===== config.mk =====
export PLATFORM = asap7
export DESIGN_NAME = lii_rx_unpacker
export DESIGN_NICKNAME = d
export VERILOG_FILES = /design/src/rtl/lii_rx_unpacker.sv
export SDC_FILE = /design/constraint.sdc
export NUM_CORES = 1
export LEC_CHECK = 0
export ABC_AREA = 1
export ABC_CLOCK_PERIOD_IN_PS = 320
export BUFFER_PORTS_ARGS = -buffer_cell BUFx2_ASAP7_75t_R
export CAP_MARGIN = 20
export CORE_AREA = 1 1 35.5 35.7
export CORNER = BC
export CTS_CLUSTER_DIAMETER = 10
export CTS_CLUSTER_SIZE = 16
export DETAILED_ROUTE_END_ITERATION = 12
export DIE_AREA = 0 0 36.5 36.7
export PLACE_DENSITY = 0.37
export REMOVE_ABC_BUFFERS = 1
export SLEW_MARGIN = 0
export SYNTH_ARGS = -nofsm -noshare
export SYNTH_HDL_FRONTEND = slang
export SYNTH_SLANG_ARGS = --single-unit

===== constraint.sdc =====
# times in ps, capacitances in fF
create_clock -name aclk -period 320 [get_ports aclk]
set_input_delay 16 -clock aclk [delete_from_list [all_inputs] [get_ports aclk]]
set_output_delay 16 -clock aclk [all_outputs]
set_load 1 [all_outputs]

===== src/rtl/lii_rx_unpacker.sv =====
`timescale 1ns/1ps
// lii_rx_unpacker: routes LII flits by dst ID into a 2-entry FIFO and unpacks each flit into LANES kernel beats
//   aclk, arstn        : clock, asynchronous active-low reset
//   lii_in_p0_*        : phy flit input (tdata/tvalid/tready, src ignored, dst matched against MY_ID)
//   img_stream_*       : kernel lane stream, lane 0 (LSBs) first
//   drop_cnt           : saturating count of misrouted flits
//   ce                 : kernel clock enable, high on each output handshake
module lii_rx_unpacker #(
    parameter int         PW    = 1024,
    parameter int         DW    = 8,
    parameter int         LANES = 4,
    parameter logic [7:0] MY_ID = 8'h01
) (
    input  logic          aclk,
    input  logic          arstn,
    input  logic [PW-1:0] lii_in_p0_tdata,
    input  logic          lii_in_p0_tvalid,
    output logic          lii_in_p0_tready,
    input  logic [7:0]    lii_in_p0_src,
    input  logic [7:0]    lii_in_p0_dst,
    output logic [DW-1:0] img_stream_tdata,
    output logic          img_stream_tvalid,
    input  logic          img_stream_tready,
    output logic [15:0]   drop_cnt,
    output logic          ce
);
    localparam int FW = LANES * DW;
    localparam int IW = LANES > 1 ? $clog2(LANES) : 1;
    typedef enum logic {IDLE, EMIT} state_t;
    state_t        state_q;
    logic [IW-1:0] idx_q;
    logic [FW-1:0] lane_q;
    logic [FW-1:0] mem_q [2];
    logic          rd_ptr_q, wr_ptr_q, rdy_q;
    logic [1:0]    cnt_q, cnt_d;
    logic [15:0]   drop_q;
    logic          in_hs, push, drop, out_hs, last, pop;
    logic          unused_inputs;
    assign unused_inputs = ^{lii_in_p0_src, lii_in_p0_tdata};
    // rdy_q keeps tready low while in reset and rises on the first edge after release
    assign lii_in_p0_tready  = rdy_q && cnt_q != 2'd2;
    assign in_hs             = lii_in_p0_tvalid && lii_in_p0_tready;
    assign push              = in_hs && lii_in_p0_dst == MY_ID;
    assign drop              = in_hs && lii_in_p0_dst != MY_ID;
    assign img_stream_tvalid = state_q == EMIT;
    assign img_stream_tdata  = lane_q[idx_q*DW +: DW];
    assign out_hs            = img_stream_tvalid && img_stream_tready;
    assign ce                = out_hs;
    assign last              = idx_q == IW'(LANES - 1);
    // reload from the FIFO when idle, or on the last lane so flits stream without a bubble
    assign pop               = cnt_q != 2'd0 && (state_q == IDLE || (out_hs && last));
    assign cnt_d             = cnt_q + {1'b0, push} - {1'b0, pop};
    assign drop_cnt          = drop_q;
    always_ff @(posedge aclk or negedge arstn) begin
        if (!arstn) begin
            rdy_q    <= 1'b0;
            cnt_q    <= '0;
            rd_ptr_q <= 1'b0;
            wr_ptr_q <= 1'b0;
            drop_q   <= '0;
        end else begin
            rdy_q    <= 1'b1;
            cnt_q    <= cnt_d;
            rd_ptr_q <= rd_ptr_q ^ pop;
            wr_ptr_q <= wr_ptr_q ^ push;
            if (drop && drop_q != 16'hFFFF) drop_q <= drop_q + 16'd1;
        end
    end
    always_ff @(posedge aclk) begin
        if (push) mem_q[wr_ptr_q] <= lii_in_p0_tdata[FW-1:0];
    end
    always_ff @(posedge aclk or negedge arstn) begin
        if (!arstn) begin
            state_q <= IDLE;
            idx_q   <= '0;
            lane_q  <= '0;
        end else if (pop) begin
            state_q <= EMIT;
            idx_q   <= '0;
            lane_q  <= mem_q[rd_ptr_q];
        end else if (out_hs) begin
            state_q <= last ? IDLE : EMIT;
            idx_q   <= last ? '0 : idx_q + 1'b1;
        end
    end
endmodule


-- Yosys cells after proc, flatten, opt, wreduce, memory -nomap -nowiden
Memory sizes are Yosys's and may differ from the RTL's. A register that Yosys moved wholly into a read port is not among the register bits.
Cells that the tools add are included.
- input port bits: 1044
- bits in registers: 24
- output and inout port bits: 27
- memories: 1
- memory bits (writable): 64
- mux-type cells: 8
- equal/unequal tests: 5
- $add $sub $neg: 4
- reductions and logical operators: 12
- bitwise operators: 3
- shift operators: 1
- memory list (name ; words ; width ; read ports ; clocked after memory_dff ; wr ports ; line ; source):
    mem_q ; 2 ; 32 ; 1 ; 1 ; 1 ; 33 ; logic [FW-1:0] mem_q [2];
- operators with widths (kind ; count):
    32-bit by 6-bit variable part select with 8-bit output ; 1
    16-bit by 1-bit adder with 16-bit output (second input constant) ; 1
    16-bit != test (second input constant) ; 1
    8-bit by 1-bit equality test with 1-bit output (second input constant) ; 1
    1-bit logical AND ; 8
    8-bit by 1-bit != test with 1-bit output (second input constant) ; 1
    2-bit two-way mux ; 3
    1-bit two-way mux ; 5
    2-bit nonzero test ; 2
    2-bit by 1-bit adder with 2-bit output ; 1
    2-bit by 1-bit adder with 2-bit output (second input constant) ; 1
    2-bit equality test (second input constant) ; 1
    2-bit != test (second input constant) ; 1
    2-bit by 1-bit subtractor with 2-bit output ; 1
    1-bit bitwise XOR ; 2
    1-bit logical NOT ; 1
    1-bit logical OR ; 1
    1-bit NOT ; 1

-- Longest topological paths before layout
Gate-level depths: netlist of the first run.
- depth after elaboration: 6
- gate-level depth with buffers: 10
- mapped depth without buffers: 9

-- Least setup slack after synthesis of the first run
No wires, ideal clock.
- path kind: register -> register
- from: register drop_q[0] (netlist: drop_cnt[0])
- to: register drop_q[7] (netlist: drop_cnt[7])
- library setup time: 14.6 ps
- arrival time: 189.0 ps
- path slack: 116.4 ps
- required time: 305.4 ps
- stages on the path, launching flop included: 8
- cells stage by stage: DFFASRHQNx1 > NOR2x2 > NAND2x2 > NOR2x2 > NAND3x2 > OAI21x1 > BUFx12f > OA21x2
- longest elaborated chain between the ends: 2
- elaborated cells between the ends (all ways): 3
- those cells by class: add/sub: 1; eq/ne: 1; reduce/logical: 1
- RTL lines (element ; line ; source):
    start, declared ; 36 ; logic [15:0] drop_q;
    start signal, assigned ; 66 ; if (drop && drop_q != 16'hFFFF) drop_q <= drop_q + 16'd1;
    branches (longest 2 deep; another with 16-bit by 1-bit adder with 16-bit output) ; - ;
Several ways; the timed one is not identified.
A chain may end at the register's enable or synchronous reset.

-- Worst setup path in the final report of the first run
- from: register idx_q[0]
- to: output img_stream_tdata[6]
- longest elaborated chain between the ends: 1
- RTL lines (element ; line ; source):
    start, declared ; 31 ; logic [IW-1:0] idx_q;
    start signal, assigned ; 83 ; idx_q <= last ? '0 : idx_q + 1'b1;
    32-bit by 6-bit variable part select with 8-bit output ; 46 ; assign img_stream_tdata = lane_q[idx_q*DW +: DW];
    end, declared ; 21 ; output logic [DW-1:0] img_stream_tdata,
Every way passes these cells.

==> results of run 1 <==
[report_power, final]
group / leakage (uW) / internal, uW / switching, uW
logic: 0.0466 / 428 / 448
registers: 0.0146 / 732 / 60.8
clock network: 0.00701 / 558 / 337
total: 0.0682 / 1720 / 846
[flip-flops by register name, indices dropped and copies added (netlist names)]
register	count
cnt_q	2
drop_cnt	16
idx_q	2
img_stream_tvalid	1
lane_q	32
mem_q	64
rd_ptr_q	1
rdy_q	1
wr_ptr_q	1
[layout make-up]
| class | instances | area, um^2 |
|---|---|---|
| Tie cell | 57 | 2.493 |
| Tap cell | 321 | 9.360 |
| Clock buffer | 19 | 5.861 |
| Multi-Input combinational cell | 358 | 36.61 |
| Inverter | 99 | 4.461 |
| Sequential cell | 120 | 39.89 |
| Timing Repair Buffer | 223 | 16.55 |
| Clock inverter | 13 | 1.575 |
| Fill cell | 4475 | 1074 |
[worst max path at each step]
stage          startpoint                  end  slack [ps]  depth (start not counted)
6_report         idx_q[0]  img_stream_tdata[6]          45                          5
5_1_grt          idx_q[0]  img_stream_tdata[6]          24                          5
4_1_cts          idx_q[0]  img_stream_tdata[6]          34                          5
3_5_place_dp     cnt_q[0]          drop_cnt[8]          56                          9
3_3_place_gp     cnt_q[0]          drop_cnt[8]          57                          9
2_1_floorplan    idx_q[1]             idx_q[0]          59                          6
[layout by cell type, fill, tap and decap left out, types with 2 or more instances in the layout]
master / netlist / routed
BUFx2: 18 / 207
NAND2x1: 119 / 119
INVx1: 94 / 93
OA21x2: 81 / 81
DFFHQNx1: 64 / 64
TIEHIx1: 1 / 57
DFFASRHQNx1: 56 / 56
AO21x1: 35 / 35
OA211x2: 32 / 32
NOR2x1: 25 / 25
OAI21x1: 17 / 17
BUFx16f: 0 / 16
XOR2x2: 15 / 15
BUFx3: 10 / 15
AO221x1: 8 / 8
INVx3: 3 / 6
INVx6: 0 / 6
AND2x2: 5 / 5
NOR2x2: 4 / 4
INVx2: 2 / 3
NAND2x2: 3 / 3
INVx5: 0 / 3
AOI21x1: 2 / 2
XNOR2x2: 2 / 2
OR4x1: 2 / 2
[worst reg2reg max path, delay by kind of cell (launching register included)]
family	cells	stage delay (ps)
simple gates	3	78
compound gates	2	54
flops	1	51
buf+inv	4	77
[what timing repair did]
action | 4_1_cts | 5_1_grt
hold buffers | 137 | 0
endpoints found under the hold margin | 107 | 0
resized for setup | 0 | 0
[per-layer routing]
metal | routed length [um] | up-vias | GRT usage
M3 | 974 | 203 | 0.03701
M7 | 0 | - | 0
M1 | - | 2421 | -
M2 | 1098 | 3352 | 0.05187
M6 | 0 | 0 | 0
M4 | 116 | 46 | 0.008290
M5 | 58 | 0 | 0.005392
[kinds of logic (layout without fill, tap and decap cells)]
kind of cell | Yosys count | count (layout) | synth area share
other | 1 | 57 | 0.0005233
AND/OR/NAND/NOR | 165 | 165 | 0.1823
XOR/XNOR | 17 | 17 | 0.03262
flip-flops | 120 | 120 | 0.4772
buffers and inverters | 129 | 354 | 0.08425
AO/OA/AOI/OAI | 176 | 176 | 0.2231
[metrics by stage]
step / setup WS, ps / cell area [um^2]
2_1_floorplan: 58.59 / 83.44
5_1_grt: 24.31 / 116.8
3_5_place_dp: 55.95 / 99.38
4_1_cts: 34.27 / 116.8
3_3_place_gp: 57.47 / 99.38
6_report: 44.61 / 116.8
==> metrics, run 1 <==
synth warn 1; GPL Wtd Cong 0.5142; pwr dens 21960 mW/mm^2; Clock Latency Late Sink 61 ps; #FFs+latches synth 120; clk sink count 120; Root Driver BUFx8; outcome completed; cell family with most CP delay buffers and inverters; WP data required 304 ps; post-route minimum period 275.4 ps; Critical Path Sink Type output port; CP max-delay cell DFFASRHQNx1; R2R depth 9; Area Growth Syn to Fin 39.73%; Initial Util 0.07020; Die W 36.50 um; Syn Inst Count 608; fraction of layout cells with a size suffix above 1 0.4578; first-pass GRT wire length 3.348 mm; dpl cells 1041; die area 0.001340 mm^2; H-tree depth 4; min-delay worst type in2async; post-route ant nets 0; Lkg Pwr 0.06818 uW; flop-to-flop setup slack 54 ps; first-pass detailed-route iteration total 4; Clock Tree Buf Depth 2; IR drop worst, VDD 0.005016 V; Async S/R FF share, synth 0.4667; Hold WS 2.153 ps; synth cell count leaders NAND2x1 (119), INVx1 (94), OA21x2 (81); Slew HR 0.3754; Slew Limit Fails 0; Buffers on Ports 70; final hold viol count 0; gr ovfl total 0; Max FO, Critical Path 11; row count 128; post-synthesis sequential area ratio 0.4772; CTS tree built; Finished Layout Cells 1210; synthesized cell area 83.59 um^2; Avg Cell Area, Syn 0.1375 um^2; Synth area leader DFFASRHQNx1; Buf/Inv on CP 3; Core Util, Final 0.09810; postcts setup bufs 0; fin crit share 0.8606; Largest stage delay, worst path 49 ps; core area 0.001191 mm^2; Avg WL per Cell 1.857 um; nets 1920; commonest register cell after synthesis DFFHQNx1; total power 2565 uW; vias in the first global route 5717; Setup CP Type reg2out; Worst-path clk slew 11 ps; # DRC 0; vias per std cell 4.977; final setup vio count 0; Die Y 36.70 um; synth top area cells DFFASRHQNx1 (25%), DFFHQNx1 (22%), NAND2x1 (12%); largest net degree at the start of global routing 43; end of the worst register-to-register path mem_q[0][1]; n_diodes 0; crit-path cells BUFx3 -> INVx1 -> NOR2x1 -> AO221x1 -> BUFx2; initial DRC count 103; crit path launch type flip-flop; most frequent cell after synthesis NAND2x1; dpl hpwl 1.647 mm; final WL 2.247 mm; RSZ-0062 raised after global routing no; GRT Total Usage 0.02090; reg2reg start cnt_q[0]; critical path arrival 259 ps; post-synthesis cell type count 32; worst slew pin tran 199.9 ps; DR vias 6022; max_cap viols 0; IO Pins 1071; TritonCTS buffer count 17; total negative slack 0 ps; top-area cell type share of the netlist area 0.2540; Layout Skew 6.350 ps; fmax 3.631 GHz
Power figures use the tool's default switching activity.
==> inputs of run 2 (changes only) <==
--- a/config.mk
+++ b/config.mk
@@ -6,7 +6,7 @@
 export NUM_CORES = 1
 export LEC_CHECK = 0
 export ABC_AREA = 1
-export ABC_CLOCK_PERIOD_IN_PS = 320
+export ABC_CLOCK_PERIOD_IN_PS = 350
 export BUFFER_PORTS_ARGS = -buffer_cell BUFx2_ASAP7_75t_R
 export CAP_MARGIN = 20
 export CORE_AREA = 1 1 35.5 35.7
@@ -15,9 +15,9 @@
 export CTS_CLUSTER_SIZE = 16
 export DETAILED_ROUTE_END_ITERATION = 12
 export DIE_AREA = 0 0 36.5 36.7
+export HOLD_SLACK_MARGIN = 6.0
 export PLACE_DENSITY = 0.37
 export REMOVE_ABC_BUFFERS = 1
-export SLEW_MARGIN = 0
 export SYNTH_ARGS = -nofsm -noshare
 export SYNTH_HDL_FRONTEND = slang
 export SYNTH_SLANG_ARGS = --single-unit
==> constraint.sdc (replaced) <==
# times in ps, capacitances in fF
create_clock -name aclk -period 350 [get_ports aclk]
set_input_delay 17.5 -clock aclk [delete_from_list [all_inputs] [get_ports aclk]]
set_output_delay 17.5 -clock aclk [all_outputs]
set_load 1 [all_outputs]
==> metrics, run 2 (same netlist as run 1, synthesis figures left out) <==
clk sink count 120; Seq pwr share 0.310; fmax 3.457 GHz; internal power 1636 uW; Comb power frac 0.326; n_diodes 0; DR vias 5951; Slew HR 0.5378; M3 GRT Util 0.03692; GRT Total Usage 0.02103; Worst Hold Launch img_stream_tready; dpl hpwl 1.627 mm; reg2reg start idx_q[1]; post-route minimum period 289.3 ps; crit-path cells INVx1 -> NOR2x1 -> AO221x1 -> BUFx2; max_cap viols 0; Die Y 36.70 um; fraction of layout cells with a size suffix above 1 0.4627; IO Pins 1071; fin crit share 0.8265; vias in the first global route 5879; switching power 752.2 uW; final WL 2.263 mm; Max FO, Critical Path 11; Lkg Pwr 0.06932 uW; commonest non-fill, non-tap cell in the layout BUFx2; largest net degree at the start of global routing 38; end of the worst register-to-register path idx_q[0]; Hold Path Depth 4; final hold viol count 0; global routing usage on M2 0.05205; largest register by flop count mem_q; first-pass GRT wire length 3.388 mm; flop-to-flop setup slack 67 ps; Hold Buf Count CTS 150; CTS tree built; vias per std cell 4.886; sw frac 0.3149; Buf/Inv on CP 2; Clock Tree Buf Depth 2; Critical Path Sink Type output port; M4 GRT Util 0.008771; TritonCTS buffer count 17; RSZ-0062 raised after global routing no; Root Driver BUFx8; gr ovfl total 0; Buffers on Ports 70; GPL Wtd Cong 0.5049; cell family with most CP delay flip-flops; Initial Util 0.07020; Layout Skew 8.032 ps; die area 0.001340 mm^2; # DRC 0; initial DRC count 105; PostCTS Resize Cnt 0; R2R depth 6; H-tree depth 4; crit path launch type flip-flop; CP max-delay cell DFFASRHQNx1; clock power share 0.365; final setup vio count 0; most frequent cells in the layout BUFx2 (221), NAND2x1 (119), INVx1 (93); pwr dens 20210 mW/mm^2; grt peak-use layer M2; min-delay worst type in2reg; Clock Latency Late Sink 61 ps; Avg WL per Cell 1.858 um; Largest stage delay, worst path 70 ps; IR drop worst, VDD 0.004733 V; nets 1928; critical path arrival 272 ps; total negative slack 0 ps; worst slew pin tran 147.9 ps; Slew Limit Fails 0; Area Growth Syn to Fin 41.37%; Core Util, Final 0.09925; WP data required 333 ps; Worst Hold End idx_q[1]; outcome completed; Die W 36.50 um; postcts setup bufs 0; Largest register FFs 64; core area 0.001191 mm^2; post-route ant nets 0; row count 128; Setup CP Type reg2out; Worst-path clk slew 10 ps; first-pass detailed-route iteration total 4
[run 2: cell types whose count changed in the layout (fill, tap and decap cells not counted), sizes merged]
cell and delta:
BUF +13, INV -6, CKINVDC +1
[run 2: worst max-delay path by stage]
stage | start | to | slack, ps | cells past startpoint
2_1_floorplan | idx_q[1] | idx_q[0] | 89 | 6
3_3_place_gp | idx_q[1] | idx_q[0] | 73 | 6
3_5_place_dp | idx_q[1] | idx_q[0] | 72 | 6
4_1_cts | idx_q[0] | img_stream_tdata[6] | 54 | 4
5_1_grt | idx_q[0] | img_stream_tdata[6] | 45 | 4
6_report | idx_q[0] | img_stream_tdata[6] | 61 | 4
[run 2: area by class of cell]
type | instances | area [um^2]
Fill cell | 4475 | 1072
Clock buffer | 24 | 6.867
Tie cell | 57 | 2.493
Inverter | 99 | 4.461
Sequential cell | 120 | 39.89
Timing Repair Buffer | 231 | 17.23
Tap cell | 321 | 9.360
Multi-Input combinational cell | 358 | 36.61
Clock inverter | 8 | 1.254
[run 2: layer usage]
layer,wire (um),share of wire
M6,0,0
M4,149,0.066
M2,1085,0.48
M5,54,0.024
M3,973,0.43
M7,0,0
[run 2: worst register-to-register path: stages (launching register included)]
cell         delay (ps)
DFFASRHQNx1          74
NOR2x2               36
NAND2x1              23
AOI21x1              29
INVx2                57
AO21x1               37
AND2x2               14
[run 2: per-stage QoR]
stage	setup WS (ps)	instances	area (um^2)	hold slack (ps)	total power (uW)
3_3_place_gp	72.98	1036	99.11	35.68	1515
2_1_floorplan	88.59	634	83.44	0.5965	1312
6_report	60.73	1218	118.2	5.602	2389
4_1_cts	54.41	1218	118.2	6.343	2430
3_5_place_dp	71.55	1036	99.11	35.90	1519
5_1_grt	44.58	1218	118.2	8.120	2487
[run 2: power by group through the flow]
| stage | combinational, uW | sequential (uW) | clock, uW |
|---|---|---|---|
| floorplan | 568 | 744 | 0 |
| global route | 832 | 746 | 909 |
| finish | 778 | 740 | 871 |
| CTS | 800 | 741 | 889 |
| detailed placement | 764 | 755 | 0 |
| global placement | 761 | 754 | 0 |
==> inputs of run 3 (changes only) <==
--- a/config.mk
+++ b/config.mk
@@ -6,17 +6,17 @@
 export NUM_CORES = 1
 export LEC_CHECK = 0
 export ABC_AREA = 1
-export ABC_CLOCK_PERIOD_IN_PS = 350
+export ABC_CLOCK_PERIOD_IN_PS = 260
 export BUFFER_PORTS_ARGS = -buffer_cell BUFx2_ASAP7_75t_R
 export CAP_MARGIN = 20
-export CORE_AREA = 1 1 35.5 35.7
+export CORE_AREA = 1 1 35.2 35.4
 export CORNER = BC
 export CTS_CLUSTER_DIAMETER = 10
 export CTS_CLUSTER_SIZE = 16
 export DETAILED_ROUTE_END_ITERATION = 12
-export DIE_AREA = 0 0 36.5 36.7
+export DIE_AREA = 0 0 36.2 36.4
 export HOLD_SLACK_MARGIN = 6.0
-export PLACE_DENSITY = 0.37
+export PLACE_DENSITY = 0.38
 export REMOVE_ABC_BUFFERS = 1
 export SYNTH_ARGS = -nofsm -noshare
 export SYNTH_HDL_FRONTEND = slang
==> constraint.sdc (replaced) <==
# times in ps, capacitances in fF
create_clock -name aclk -period 260 [get_ports aclk]
set_input_delay 13 -clock aclk [delete_from_list [all_inputs] [get_ports aclk]]
set_output_delay 13 -clock aclk [all_outputs]
set_load 1 [all_outputs]
==> metrics, run 3 (same netlist as run 1, synthesis figures left out) <==
Die Y 36.40 um; # DRC 0; worst slew pin tran 147.8 ps; pwr dens 27720 mW/mm^2; most frequent cells in the layout BUFx2 (237), NAND2x1 (119), INVx1 (92); Worst-path clk slew 12 ps; fmax 4.127 GHz; Lkg Pwr 0.07164 uW; Root Driver BUFx8; Buffers on Ports 70; Area Growth Syn to Fin 44.34%; Critical Path Sink Type flip-flop; n_diodes 0; post-route minimum period 242.3 ps; IR drop worst, VDD 0.007761 V; Initial Util 0.07143; min-delay worst type in2reg; H-tree depth 4; clk sink count 120; first-pass detailed-route iteration total 4; total negative slack 0 ps; final hold viol count 0; nets 1953; Largest register FFs 64; final setup vio count 0; Clock Latency Late Sink 61 ps; gr ovfl total 0; WP data required 309 ps; IO Pins 1071; post-route ant nets 0; Setup CP Type reg2reg; Clock Tree Buf Depth 2; core area 0.001170 mm^2; Slew HR 0.5380; largest register by flop count mem_q; vias per std cell 4.866; RSZ-0062 raised after global routing no; max_cap viols 0; GRT Total Usage 0.02145; commonest non-fill, non-tap cell in the layout BUFx2; die area 0.001318 mm^2; crit path launch type flip-flop; row count 127; GPL Wtd Cong 0.5109; Slew Limit Fails 0; postcts setup bufs 0; vias in the first global route 5790; TritonCTS buffer count 17; Layout Skew 6.201 ps; fin crit share 0.9319; outcome completed; largest net degree at the start of global routing 41; fraction of layout cells with a size suffix above 1 0.4794; DR vias 6034; Max FO, Critical Path 26; Core Util, Final 0.1031; critical path arrival 292 ps; final WL 2.250 mm; CTS tree built; total power 3344 uW; dpl hpwl 1.676 mm; initial DRC count 110; first-pass GRT wire length 3.363 mm; Die W 36.20 um; Avg WL per Cell 1.815 um
[run 3: cell count changes in the layout (fill, tap and decap cells not counted), sizes merged]
cell | before | now
CKINVDC | 2 | 1
BUF | 255 | 281
[run 3: routing by layer]
| metal | part of all wire | wire, um | global-route usage | vias up |
|---|---|---|---|---|
| M2 | 0.46 | 1045 | 0.05064 | 3323 |
| M3 | 0.43 | 967 | 0.03742 | 172 |
| M7 | 0 | 0 | 0 | - |
| M1 | - | - | - | 2487 |
| M5 | 0.042 | 94 | 0.006686 | 0 |
| M6 | 0 | 0 | 0 | 0 |
| M4 | 0.064 | 144 | 0.01100 | 52 |
[run 3: metrics by stage]
stage	area [um^2]	worst slack (ps)	hold WS, ps	cells
global route	120.7	4.258	6.554	1240
detailed placement	99.73	28.67	31.34	1041
CTS	120.7	12.17	6.063	1240
floorplan	83.44	-1.409	-3.904	634
finish	120.7	17.70	7.649	1240
global placement	99.73	26.72	31.38	1041
[run 3: what timing repair did]
item	in CTS	in global routing
hold buffers	167	0
resized for setup	2	0
hold endpoints to repair	108	0
setup endpoints to repair	8	0
[run 3: power by group]
part | leakage (uW) | internal (uW) | switching, uW | total (uW)
logic | 0.0487 | 546 | 547 | 1090
registers | 0.0146 | 901 | 74.8 | 976
clock network | 0.00839 | 881 | 394 | 1280
total | 0.0716 | 2330 | 1020 | 3340
[run 3: final timing paths]
path	cells after the start	slack (ps)	to	start
worst max-delay path	9	18	mem_q[0][26]	cnt_q[0]
worst min-delay path	5	8	mem_q[1][19]	lii_in_p0_tdata[19]
worst max register to register	9	18	mem_q[0][26]	cnt_q[0]
worst min register to register	1	41	drop_cnt[15]	drop_cnt[15]
max in group asynchronous	5	197	lane_q[11]	arstn
min in group asynchronous	6	18	drop_cnt[1]	arstn
[run 3: area by class of cell]
cell class | instances | area [um^2]
Tap cell | 318 | 9.273
Clock inverter | 7 | 0.9185
Sequential cell | 120 | 39.89
Multi-Input combinational cell | 358 | 36.67
Fill cell | 4441 | 1050
Clock buffer | 25 | 7.757
Timing Repair Buffer | 256 | 19.17
Inverter | 99 | 4.476
Tie cell | 57 | 2.493
[run 3: critical path, stage by stage (launching register included)]
cell and delay, ps:
DFFASRHQNx1 51, INVx3 9, OAI21x1 19, NOR2x2 15, NAND2x1 21, INVx1 14, NAND2x2 13, BUFx3 35
OA21x2 25, BUFx2 13
